## src/rtl/noc_output_scheduler_pkg.sv

```systemverilog
// Shared types and helpers for the NoC output-port scheduler and its credit counter.
package noc_parameters;

    typedef enum logic {
        IDLE   = 1'b0,
        LOCKED = 1'b1
    } sched_state_e;

    // Counter must hold the full value CREDITS, hence +1.
    function automatic int credit_width(input int credits);
        return $clog2(credits + 1);
    endfunction

endpackage

```

## src/rtl/noc_credit_counter.sv

```systemverilog
// Downstream credit tracker: one credit per transferred flit, refilled by credit_return pulses.
module noc_credit_counter
    import noc_parameters::*;
#(
    parameter int CREDITS = 4
) (
    input  logic                              clk,
    input  logic                              rst,
    input  logic                              consume,
    input  logic                              credit_return,
    output logic [credit_width(CREDITS)-1:0] count,
    output logic                              available,
    output logic                              ovf
);

    localparam int CW = credit_width(CREDITS);
    localparam logic [CW-1:0] FULL = CW'(CREDITS);

    // NOTE: asynchronous reset sits in the sensitivity list; every register here gets a reset value.
    always_ff @(posedge clk or posedge rst) begin
        if (rst) begin
            count <= FULL;
            ovf   <= 1'b0;
        end else begin
            unique case ({consume, credit_return})
                2'b10: count <= count - 1'b1;
                2'b01: begin
                    if (count == FULL) ovf   <= 1'b1;
                    else               count <= count + 1'b1;
                end
                default: ;
            endcase
        end
    end

    // No bypass: a returned credit becomes usable only after it is registered.
    assign available = (count != '0);

endmodule

```

## src/rtl/noc_output_scheduler.sv

```systemverilog
// Wormhole output-port scheduler: round-robin on head flits, locks to the winner until its tail,
// and gates every grant on downstream credit.
module noc_output_scheduler
    import noc_parameters::*;
#(
    parameter int REQUESTS = 4,
    parameter int CREDITS  = 4
) (
    input  logic                              noc_clk,
    input  logic                              noc_rst,
    input  logic [REQUESTS-1:0]               req_valid,
    input  logic [REQUESTS-1:0]               req_head,
    input  logic [REQUESTS-1:0]               req_tail,
    output logic [REQUESTS-1:0]               grant,
    output logic                              out_valid,
    output logic [$clog2(REQUESTS)-1:0]       out_sel,
    input  logic                              credit_return,
    output logic [credit_width(CREDITS)-1:0] credit_count,
    output logic                              locked,
    output logic                              err_credit_ovf
);

    localparam int SW = $clog2(REQUESTS);
    localparam logic [SW-1:0] LAST_RESET = SW'(REQUESTS - 1);

    sched_state_e   state;
    logic [SW-1:0]  owner;
    logic [SW-1:0]  last_winner;
    logic [SW-1:0]  pick;
    logic [SW-1:0]  sel;
    logic           available;
    logic           transfer;

    // First set bit strictly after `last`, searching circularly upward.
    function automatic logic [SW-1:0] rr_pick(input logic [REQUESTS-1:0] cand,
                                               input logic [SW-1:0]       last);
        logic [SW-1:0] w;
        logic [SW-1:0] j;
        w = '0;
        for (int i = REQUESTS; i >= 1; i--) begin
            j = SW'((int'(last) + i) % REQUESTS);
            if (cand[j]) w = j;
        end
        return w;
    endfunction

    // NOTE: combinational blocks use blocking assignments and default every output first, so no latch is inferred.
    always_comb begin
        grant = '0;
        sel   = '0;
        pick  = rr_pick(req_valid & req_head, last_winner);
        if (!noc_rst && available) begin
            if (state == IDLE) begin
                if (|(req_valid & req_head)) begin
                    sel         = pick;
                    grant[pick] = 1'b1;
                end
            end else if (req_valid[owner]) begin
                sel          = owner;
                grant[owner] = 1'b1;
            end
        end
    end

    assign out_valid = |grant;
    assign out_sel   = sel;
    assign transfer  = out_valid;
    assign locked    = (state == LOCKED);

    // NOTE: sequential state is updated only with non-blocking assignments.
    always_ff @(posedge noc_clk or posedge noc_rst) begin
        if (noc_rst) begin
            state       <= IDLE;
            owner       <= '0;
            last_winner <= LAST_RESET;
        end else if (transfer) begin
            if (state == IDLE) begin
                last_winner <= sel;
                if (!req_tail[sel]) begin
                    state <= LOCKED;
                    owner <= sel;
                end
            end else if (req_tail[owner]) begin
                state <= IDLE;
            end
        end
    end

    noc_credit_counter #(
        .CREDITS (CREDITS)
    ) u_credit (
        .clk           (noc_clk),
        .rst           (noc_rst),
        .consume       (transfer),
        .credit_return (credit_return),
        .count         (credit_count),
        .available     (available),
        .ovf           (err_credit_ovf)
    );

endmodule

```

## config.mk

```make
export PLATFORM = ihp-sg13g2
export DESIGN_NAME = noc_output_scheduler
export DESIGN_NICKNAME = d
export VERILOG_FILES = /design/src/rtl/noc_output_scheduler_pkg.sv /design/src/rtl/noc_credit_counter.sv /design/src/rtl/noc_output_scheduler.sv
export SDC_FILE = /design/constraint.sdc
export NUM_CORES = 1
export LEC_CHECK = 0
export BUFFER_PORTS_ARGS = -buffer_cell sg13g2_buf_1
export CAP_MARGIN = 5
export CORE_ASPECT_RATIO = 0.9
export CORE_MARGIN = 30
export CORE_UTILIZATION = 35
export DETAILED_ROUTE_END_ITERATION = 6
export PLACE_DENSITY = 0.54
export SYNTH_ARGS = -nofsm -noshare
export SYNTH_HDL_FRONTEND = slang
export SYNTH_SLANG_ARGS = --single-unit
export TNS_END_PERCENT = 10
```

## constraint.sdc

```tcl
create_clock -name noc_clk -period 1.6 [get_ports noc_clk]
set_input_delay 0.24 -clock noc_clk [delete_from_list [all_inputs] [get_ports noc_clk]]
set_output_delay 0.24 -clock noc_clk [all_outputs]
set_load 0.01 [all_outputs]
```

== Yosys cells after proc, flatten, opt, wreduce, memory -nomap -nowiden ==
Index checks and enable logic that the tools add are counted.

* Magnitude comparators: 9
* Equal/unequal tests: 4
* Muxes and demuxes: 35
* Bitwise gates (word level): 3
* Reduce and logical (&&, ||, !) cells: 12
* Add/sub/neg operators: 6

{| class="wikitable"
|+ Operators by type and width
! kind !! count
|-
| less-than comparator 2 x 3 -> 1 bit, second input constant || 7
|-
| two-way mux 2 bit || 8
|-
| two-way mux 4 bit || 4
|-
| binary-select mux 1 bit (select 2 bit) || 7
|-
| two-way mux 1 bit || 12
|-
| OR reduction 4 bit || 2
|-
| case mux 3 bit (2 select lines) || 1
|-
| AND reduction 2 bit || 3
|-
| adder 2 x 1 -> 2 bit, second input constant || 2
|-
| adder 2 bit, second input constant || 2
|-
| bitwise AND 4 bit || 1
|-
| demux 1 bit (select 2 bit) || 2
|-
| greater-or-equal comparator 2 x 1 -> 1 bit, second input constant || 2
|-
| adder 3 x 1 -> 3 bit, second input constant || 1
|-
| equality test 3 bit, second input constant || 1
|-
| logical AND 1 bit || 3
|-
| two-way mux 3 bit || 1
|-
| AND reduction 3 bit || 1
|-
| nonzero test 3 bit || 1
|-
| subtractor 3 x 1 -> 3 bit, second input constant || 1
|-
| equality test 2 x 1 -> 1 bit, second input constant || 1
|-
| equality test 2 bit, second input constant || 1
|-
| != test 2 bit, second input constant || 1
|-
| NOT 1 bit || 2
|-
| other kinds (2) || 2
|}

* Input port bits: 15
* Register bits: 9
* Word-level logic and storage cells: 74
* Output and inout port bits: 12

== Logic depth before layout (Yosys ltp) ==
Gate-level depths: netlist of run 1.

* Depth in word-level cells: 18
* Depth in mapped cells: 7
* Depth with buffers taken out: 7

== By module ==
A second synthesis of run 1 with hierarchy kept.

* Cell total of the unflattened synthesis: 109
* Area, all modules: 1,465.8 µm²

{| class="wikitable"
|+ Modules (own cells, without submodules)
! module !! cells each !! sequential area each (µm²) !! area each (µm²) !! instances
|-
| noc_output_scheduler || 88 || 244.9 || 1,092.1 || 1
|-
| noc_credit_counter || 21 || 196.0 || 373.7 || 1
|}

== Least setup slack after synthesis of run 1 ==
OpenSTA, ideal clock, no wires.

* Path type: input port to output port
* From: input req_head[1]
* To: output grant[3]
* Data arrival time: 1,082 ps
* Cell stages on the path: 7
* Path buffers: 0
* Setup slack: 278 ps
* Required time: 1,360 ps
* Cell sequence: and2_2 -> a221oi_1 -> o21ai_1 -> a22oi_1 -> nand2b_1 -> inv_1 -> and2_1

* Cells in the longest elaborated chain, start to end: 14
* Elaborated cells between the ends (all ways): 22
* Classes of those cells: order compare (2); mux (17); bitwise (1); reduce/logical (2)

{| class="wikitable"
|+ Ends and longest elaborated chain
! what !! line !! text
|-
| start: declaration || noc_output_scheduler.sv:12 || <nowiki>input logic [REQUESTS-1:0] req_head,</nowiki>
|-
| bitwise AND 4 bit (*) || noc_output_scheduler.sv:51, noc_output_scheduler.sv:54 ||
|-
| binary-select mux 1 bit (select 2 bit) || noc_output_scheduler.sv:42 || <nowiki>if (cand[j]) w = j;</nowiki>
|-
| two-way mux 1 bit (implied by the code) || noc_output_scheduler.sv:42 ||
|-
| two-way mux 2 bit (4 in a row) || noc_output_scheduler.sv:42 ||
|-
| less-than comparator 2 x 3 -> 1 bit (implied by the code) / greater-or-equal comparator 2 x 1 -> 1 bit (equally long branches) || noc_output_scheduler.sv:56 || <nowiki>grant[pick] = 1'b1;</nowiki>
|-
| logical AND 1 bit (implied by the code) || noc_output_scheduler.sv:56 ||
|-
| two-way mux 1 bit (implied by the code) || noc_output_scheduler.sv:56 ||
|-
| demux 1 bit (select 2 bit) || noc_output_scheduler.sv:56 ||
|-
| two-way mux 4 bit (*) || noc_output_scheduler.sv:54 || <nowiki>if (|(req_valid & req_head)) begin</nowiki>
|-
| two-way mux 4 bit (*) || noc_output_scheduler.sv:53 || <nowiki>if (state == IDLE) begin</nowiki>
|-
| two-way mux 4 bit (*) || noc_output_scheduler.sv:52 || <nowiki>if (!noc_rst && available) begin</nowiki>
|-
| end: declaration || noc_output_scheduler.sv:14 || <nowiki>output logic [REQUESTS-1:0] grant,</nowiki>
|}

Every way passes the cells marked *; elsewhere a longest branch is shown, timed or not. The select of a mux whose other input is x is not followed.

== Worst setup path after layout of run 1 ==
* From: register u_credit.count[0]
* To: output grant[3]

* Cells in the longest elaborated chain, start to end: 3

{| class="wikitable"
|+ Ends and longest elaborated chain
! what !! line !! text
|-
| start: declaration || noc_credit_counter.sv:11 || <nowiki>output logic [credit_width(CREDITS)-1:0] count,</nowiki>
|-
| start signal: assignment || noc_credit_counter.sv:26 || <nowiki>2'b10: count <= count - 1'b1;</nowiki>
|-
| start signal: assignment || noc_credit_counter.sv:29 || <nowiki>else count <= count + 1'b1;</nowiki>
|-
| nonzero test 3 bit || noc_credit_counter.sv:37 || <nowiki>assign available = (count != '0);</nowiki>
|-
| logical AND 1 bit || noc_output_scheduler.sv:52 ||
|-
| two-way mux 4 bit || noc_output_scheduler.sv:52 ||
|}

Every way passes these cells.

==> results of run 1 <==
## sequential cells by signal, indices dropped and copies added (netlist names)
name and flops:
last_winner 2, locked 1, owner 2, u_credit.count 3, u_credit.ovf 1
## worst max-delay path, stage by stage (launching register included)
cell      delay [ps]
dfrbpq_1         260
nor2_1           120
a21o_1           210
buf_1            130
a21oi_1          140
and2_1           120
buf_1            100
## metal layers
| metal | global-route usage | wire length [µm] | share of wire |
|---|---|---|---|
| Metal2 | 0.0779 | 2100 | 0.54 |
| Metal3 | 0.0527 | 1660 | 0.43 |
| Metal4 | 0 | 98 | 0.025 |
| Metal5 | 0 | 0 | 0 |
## kinds of logic after synthesis
kind of cell / Yosys count
xor gates and xnor gates: 2
buffers and inverters: 14
DFF: 9
and+or+nand+nor: 51
muxes: 7
AOI/OAI and AO/OA: 35
## cells in the mapped netlist
master,number
nand2_1,12
a21oi_1,10
inv_1,10
dfrbpq_1,9
o21ai_1,9
a22oi_1,8
and2_1,7
nor2_1,7
a221oi_1,5
and3_1,5
nand3_1,4
nor4_1,4
a21o_1,3
buf_8,3
mux2_1,3
nand2b_1,3
mux2_2,2
mux4_1,2
nand4_1,2
nor3_2,2
or4_1,2
and2_2,1
buf_1,1
nand2_2,1
or2_2,1
xnor2_1,1
xor2_1,1
## how the worst max path moves through the flow
stage,depth (start not counted),to,slack (ps),from
after floorplan,7,grant[3],280,req_head[1]
after global placement,9,grant[3],90,req_valid[3]
after detailed placement,9,grant[3],80,req_valid[3]
after CTS,9,grant[3],80,req_valid[3]
after global routing,9,grant[0],-8,req_valid[0]
final,6,grant[3],120,u_credit.count[0]$_DFFE_PP0P_
## power breakdown
part	total [W]	switching [W]	internal, W
combinational	0.000613	0.000338	0.000275
clock	0.000122	0.0000508	0.0000706
sequential	0.000533	0.0000915	0.000441
total	0.00127	0.000480	0.000787
## layout make-up
type / instances / area [µm²] / share of cell area
clock inverter: 1 / 5.44 / 0.00293
timing repair buffer: 35 / 256 / 0.138
multi-input combinational: 95 / 1060 / 0.569
clock buffer: 3 / 43.5 / 0.0234
inverter: 10 / 54.4 / 0.0293
sequential: 9 / 441 / 0.237
## per-stage QoR
stage	setup WS (ps)	hold slack, ps	instance area (µm²)
floorplan	278	289	1630
global placement	90.1	272	1790
detailed placement	81.7	277	1790
CTS	76.7	286	1840
global route	-7.89	298	1860
finish	122	282	1860
==> impl_metrics.yaml, run 1 <==
place:
  place.gp.congestion: 0.495
  dpl.hpwl_um: 3300
  dp_cells: 147
  io_buffer_count: 26
critical_path:
  worstRegToRegCells: 6
  r2r_end: "owner[0]$_DFFE_PP0P_"
  reg2reg_slack_ps: 250
  worstPathRequired_ps: 1360
  rr_startpoint: "u_credit.count[0]$_DFFE_PP0P_"
  cp.arrival_ps: 1240
  end_kind: "output pin"
  worstSetupPathType: "reg2out"
  start_kind: "register"
  critPathMaxFanout: 8
drt:
  routed_wl_um: 3850
  wire_per_inst_um: 25.2
  drt-pass1-iter-count: 4
  dr_total_vias: 983
  drtIter0Drc: 68
  drc: 0
  avgViaCountPerCell: 6.42
  final_antenna_net_count: 0
floorplan:
  die_height_um: 125
  tapCellCount: 0
  core_area_um2: 4600
  row_count: 17
  initial_core_util: 0.355
  ios: 27
  fp.dieW_um: 132
  die-area_um2: 16500
logic_synthesis:
  synth_seq_cells: 9
  yosysTopAreaCellShare: 0.270
  yosysWarnings: 1
  synth_xor_area_frac: 0.0178
  yosysTopAreaCell: "dfrbpq_1"
  synthDistinctLibCells: 27
  syn_avg_cell_area_um2: 13.8
  synthSimpleGateAreaFrac: 0.299
  syn_nets: 133
  synth.area.top_cells: "dfrbpq_1 (27%), a21oi_1 (5.6%), nand2_1 (5.3%), a22oi_1 (5.3%), o21ai_1 (5.0%)"
  synth_comb_area_leader: "simple AND/OR/NAND/NOR gates"
  muxShareOfSynthArea: 0.105
  synth-seq-area-share: 0.270
  netlist_instances: 118
  synthesis.area_um2: 1630
  synth_compound_area_frac: 0.227
grt:
  grt_pass1_vias: 976
  grt_usage: 0.0320
  grt_pass1_wl_um: 6080
  antenna_found_initial: 0
  grt_max_degree: 9
  grt_overflow_total: 0
sta:
  layout_min_cycle_time_ps: 1480
  slew_headroom: 0.894
  grt_setup_unrepaired: "true"
  fin_tns_setup_ps: 0
  finalHoldViolCount: 0
  drv_fanout: 0
  max_freq_mhz: 676
  worst_slew_pin_slew_ps: 267
  skew_ps: 4.79
  period_share: 0.924
  setup_violations: 0
  finalMaxSlewViolations: 0
cells_and_area:
  syn_to_final_growth_pct: 13.9
  drive_gt1_frac: 0.0719
  mostFrequentLayoutCell: "buf_1"
  finalNetCount: 169
  n_antenna_cell: 0
  final_cell_mix: "buf_1 (34), nand2_1 (12), inv_1 (11)"
  nFillCells: 318
  final_cells: 153
  post-route-util: 0.404
cts:
  postCtsSetupRepairBufs: 0
  cts_max_level: 1
  cts.sinks: 9
  cts_root_buf: "buf_4"
  clkLatencyLatePin_ps: 170
  holdBufCountCts: 0
  cts_buffer_depth: 2
  post_cts_resized: 0
  clk_pin_slew_ps: 40
  numCtsBuffers: 3
  cts_tree: "built"
worst_hold_path:
  hold_path_class: "reg2reg"
  min_path_cells: 1
  min_from: "u_credit.ovf$_DFFE_PP0P_"
  hold_end: "u_credit.ovf$_DFFE_PP0P_"
power:
  leakage_nw: 175
  power_w: 0.00127
  vdd_drop_max_v: 0.00574
  powerDensity_nw_per_um2: 682
run_status:
  status: "completed"
flow_run:
  max_cap_viol_count: 0
Note: power is estimated with default switching activity, not from simulation.
==> run 2, diff against run 1 <==
- CELL_PAD_IN_SITES_DETAIL_PLACEMENT: not set -> 2
- CELL_PAD_IN_SITES_GLOBAL_PLACEMENT: not set -> 2
- CORE_UTILIZATION: 35 -> 33
- HOLD_SLACK_MARGIN: not set -> 0.15
- PLACE_DENSITY: 0.54 -> 0.79
- SLEW_MARGIN: not set -> 20
==> impl_metrics.yaml, run 2 (same netlist as run 1, synthesis figures left out) <==
worst_hold_path:
  hold_path_class: "reg2reg"
place:
  place.gp.congestion: 0.486
  dp_cells: 148
  dpl.hpwl_um: 4230
  placed_area_um2: 1800
  io_buffer_count: 26
critical_path:
  critPathMaxFanout: 7
  critical-path-top-delay-family: "simple AND/OR/NAND/NOR gates"
  cp.arrival_ps: 1270
  worstPathCellList: "and3_1 -> nor3_2 -> nor3_2 -> nand2_1 -> a21oi_1 -> and2_1 -> buf_2"
  start_kind: "register"
  max_stage_delay_ps: 240
  worstPathRequired_ps: 1360
  end_kind: "output pin"
  cp_common_cell: "nor3_2"
  slowest_stage: "dfrbpq_1"
  worstSetupPathType: "reg2out"
  critPathBufInv: 1
grt:
  grt_pass1_wl_um: 7680
  grt_overflow_total: 0
  grt_usage: 0.0403
  grt_max_degree: 9
  grt_pass1_vias: 1092
  antenna_found_initial: 0
sta:
  layout_min_cycle_time_ps: 1510
  setup_violations: 0
  period_share: 0.944
  max_freq_mhz: 662
  fin_tns_setup_ps: 0
  skew_ps: 0.229
  worst_slew_pin_slew_ps: 264
  slew_headroom: 0.895
  finalHoldViolCount: 0
  drv_fanout: 0
  finalMaxSlewViolations: 0
drt:
  avgViaCountPerCell: 6.60
  drtIter0Drc: 42
  routed_wl_um: 5090
  drt-pass1-iter-count: 4
  drc: 0
  wire_per_inst_um: 32.6
  final_antenna_net_count: 0
  dr_total_vias: 1030
cts:
  holdBufCountCts: 0
  clk_pin_slew_ps: 40
  cts_buffer_depth: 2
  clkLatencyLatePin_ps: 170
  numCtsBuffers: 3
  cts.sinks: 9
  cts_root_buf: "buf_4"
  cts_max_level: 1
  cts_tree: "built"
cells_and_area:
  final_cell_mix: "buf_1 (33), nand2_1 (12), inv_1 (10), a21oi_1 (10), o21ai_1 (9)"
  finalNetCount: 172
  syn_to_final_growth_pct: 16.4
  n_antenna_cell: 0
  reg_top3: "u_credit.count (3), last_winner (2), owner (2)"
  final_cells: 156
  regMostFlops: "u_credit.count"
  design_area_um2: 1900
  largest_reg_flops: 3
  mostFrequentLayoutCell: "buf_1"
  drive_gt1_frac: 0.128
floorplan:
  row_count: 17
  tapCellCount: 0
  die-area_um2: 17000
  die_height_um: 127
  ios: 27
  initial_core_util: 0.346
  core_area_um2: 4720
  fp.dieW_um: 134
power:
  powerDensity_nw_per_um2: 708
  p_clk_frac: 0.092
  power_w: 0.00134
  power.share.sequential: 0.407
  switchingPower_w: 0.000538
  vdd_drop_max_v: 0.00471
  swShare: 0.401
  combPwrFrac: 0.501
  internal_power_w: 0.000805
  leakage_nw: 178
flow_run:
  max_cap_viol_count: 0
run_status:
  status: "completed"
==> run 2: cell type report <==
cell class,count,area [µm²]
flip-flops and latches,9,445
multi-input cells,95,1060
clock inverters,1,5.44
fillers,350,2820
repair buffers,38,285
clock buffers,3,43.5
inverters,10,56.2
==> run 2: layer usage <==
| metal | GRT usage | vias to the layer above | wire (µm) |
|---|---|---|---|
| Metal5 | 0 | - | 0 |
| Metal4 | 0.000540 | 0 | 96 |
| Metal3 | 0.0572 | 16 | 1940 |
| Metal2 | 0.109 | 492 | 3060 |
| Metal1 | - | 522 | - |
==> run 2: power groups by stage <==
stage | sequential (W) | combinational, W | clock [W]
finish | 0.000547 | 0.000672 | 0.000124
global route | 0.000567 | 0.000751 | 0.000137
global placement | 0.000540 | 0.000624 | 0
detailed placement | 0.000545 | 0.000648 | 0
floorplan | 0.000508 | 0.000483 | 0
CTS | 0.000545 | 0.000665 | 0.000128
==> run 2: worst paths after layout <==
check / endpoint / cells after the start / slack, ps / from
max: grant[3] / 7 / 90 / last_winner[0]$_DFFE_PP1P_
min: u_credit.ovf$_DFFE_PP0P_ / 1 / 290 / u_credit.ovf$_DFFE_PP0P_
max reg2reg: owner[0]$_DFFE_PP0P_ / 6 / 170 / owner[1]$_DFFE_PP0P_
min reg2reg: u_credit.ovf$_DFFE_PP0P_ / 1 / 290 / u_credit.ovf$_DFFE_PP0P_
max in group asynchronous: u_credit.count[1]$_DFFE_PP0P_ / 3 / 970 / noc_rst
min in group asynchronous: owner[0]$_DFFE_PP0P_ / 2 / 420 / noc_rst
==> run 2: what timing repair did <==
action | 4_1_cts | 5_1_grt
pin swaps | 2 | 4
setup buffers | 2 | 2
endpoints found under the setup margin | 1 | 7
resized for setup | 0 | 10
==> run 2: metrics by stage <==
step	hold WS [ps]	worst slack (ps)	util
floorplan	289	278	-
global placement	275	-45.4	0.381
detailed placement	280	-53.7	0.381
CTS	295	7.40	0.395
global route	312	-9.12	0.402
finish	295	89.2	0.402
==> run 3, diff against run 2 <==
- PLACE_DENSITY: 0.79 -> 0.81
- RECOVER_POWER: not set -> 50
==> impl_metrics.yaml, run 3 (same netlist as run 1, synthesis figures left out) <==
cts:
  cts.sinks: 9
  cts_max_level: 1
  numCtsBuffers: 3
  cts_buffer_depth: 2
  cts_tree: "built"
  clkLatencyLatePin_ps: 170
  cts_root_buf: "buf_4"
  clk_pin_slew_ps: 40
sta:
  worst_slew_pin_slew_ps: 297
  setup_violations: 0
  hold_slack_ps: 285
  layout_min_cycle_time_ps: 1490
  finalMaxSlewViolations: 0
  fin_tns_setup_ps: 0
  max_freq_mhz: 673
  finalHoldViolCount: 0
  slew_headroom: 0.882
  drv_fanout: 0
  skew_ps: 6.41
  period_share: 0.929
  worst_slack_ps: 114
  grt_setup_unrepaired: "false"
cells_and_area:
  reg_top3: "u_credit.count (3), last_winner (2), owner (2)"
  finalNetCount: 173
  n_antenna_cell: 0
  regMostFlops: "u_credit.count"
  final_cells: 157
  mostFrequentLayoutCell: "buf_1"
  final_cell_mix: "buf_1 (32), nand2_1 (12), inv_1 (9), o21ai_1 (9)"
  seq_area_um2: 445
  multiInputGateArea_um2: 1080
  syn_to_final_growth_pct: 18.0
  nFillCells: 343
  drive_gt1_frac: 0.166
  largest_reg_flops: 3
floorplan:
  die_height_um: 127
  fp.dieW_um: 134
  initial_core_util: 0.346
  die-area_um2: 17000
  core_area_um2: 4720
  row_count: 17
  ios: 27
  tapCellCount: 0
critical_path:
  cp.arrival_ps: 1250
  worstSetupPathType: "reg2out"
  worstPathRequired_ps: 1360
  end_kind: "output pin"
  start_kind: "register"
  critPathMaxFanout: 8
drt:
  final_antenna_net_count: 0
  drt-pass1-iter-count: 4
  avgViaCountPerCell: 6.66
  drc: 0
  dr_total_vias: 1046
  wire_per_inst_um: 31.7
  routed_wl_um: 4980
  drtIter0Drc: 53
grt:
  grt_pass1_vias: 1154
  grt_overflow_total: 0
  antenna_found_initial: 0
  grt_max_degree: 9
  grt_usage: 0.0405
  grt_pass1_wl_um: 7700
place:
  dp_cells: 149
  dpl.hpwl_um: 4060
  io_buffer_count: 26
  dpl_worst_slack_ps: 15.3
  place.gp.congestion: 0.491
power:
  vdd_drop_max_v: 0.00432
  leakage_nw: 177
  powerDensity_nw_per_um2: 705
flow_run:
  max_cap_viol_count: 0
worst_hold_path:
  hold_path_class: "reg2reg"
run_status:
  status: "completed"
[run 3: changes by cell type in the layout (fill, tap and decap cells not counted), sizes merged]
cell	change
buf	+1
[run 3: per-stage QoR]
stage / area (µm²) / utilization / power [W]
after floorplan: 1630 / - / 0.000991
after global placement: 1810 / 0.383 / 0.00116
after detailed placement: 1810 / 0.383 / 0.00119
after CTS: 1860 / 0.394 / 0.00133
after global routing: 1930 / 0.408 / 0.00146
final: 1930 / 0.408 / 0.00136
[run 3: per-layer routing]
layer	track usage	routed length, µm	vias to the layer above
Metal2	0.103	2680	508
Metal1	-	-	524
Metal4	0	100	0
Metal5	0	0	-
Metal3	0.0631	2200	14
[run 3: final timing paths]
kind,slack [ps],depth (start not counted),start,end
hold reg to reg,290,1,u_credit.ovf$_DFFE_PP0P_,u_credit.ovf$_DFFE_PP0P_
max in group asynchronous,940,3,noc_rst,owner[0]$_DFFE_PP0P_
min in group asynchronous,450,2,noc_rst,last_winner[1]$_DFFE_PP1P_
hold / removal,290,1,u_credit.ovf$_DFFE_PP0P_,u_credit.ovf$_DFFE_PP0P_
setup reg to reg,200,5,u_credit.count[0]$_DFFE_PP0P_,owner[0]$_DFFE_PP0P_
setup / recovery,110,6,u_credit.count[0]$_DFFE_PP0P_,grant[3]
[run 3: worst max-delay path, stage by stage, from the launching register on]
cell and delay [ps]:
dfrbpq_1 280, nor2_1 140, a21o_2 220, buf_1 120, a21oi_2 100, and2_1 110
buf_1 100
[run 3: cell type report]
| type | instances | area share |
|---|---|---|
| multi-input combinational | 95 | 0.560 |
| clock buffer | 3 | 0.0226 |
| clock inverter | 1 | 0.00283 |
| inverter | 10 | 0.0302 |
| sequential | 9 | 0.231 |
| timing repair buffer | 39 | 0.154 |
[run 3: where the power goes]
part           switching (W)  internal (W)  total (W)
Combinational       0.000392      0.000304   0.000696
Clock              0.0000545     0.0000706   0.000125
Sequential         0.0000904      0.000446   0.000536
Total               0.000537      0.000820    0.00136
[run 3: what timing repair did]
| action | in CTS | in global routing |
|---|---|---|
| setup endpoints to repair | 0 | 6 |
| resized for setup | 0 | 15 |
| hold buffers | 0 | 0 |
| setup buffers | 0 | 4 |
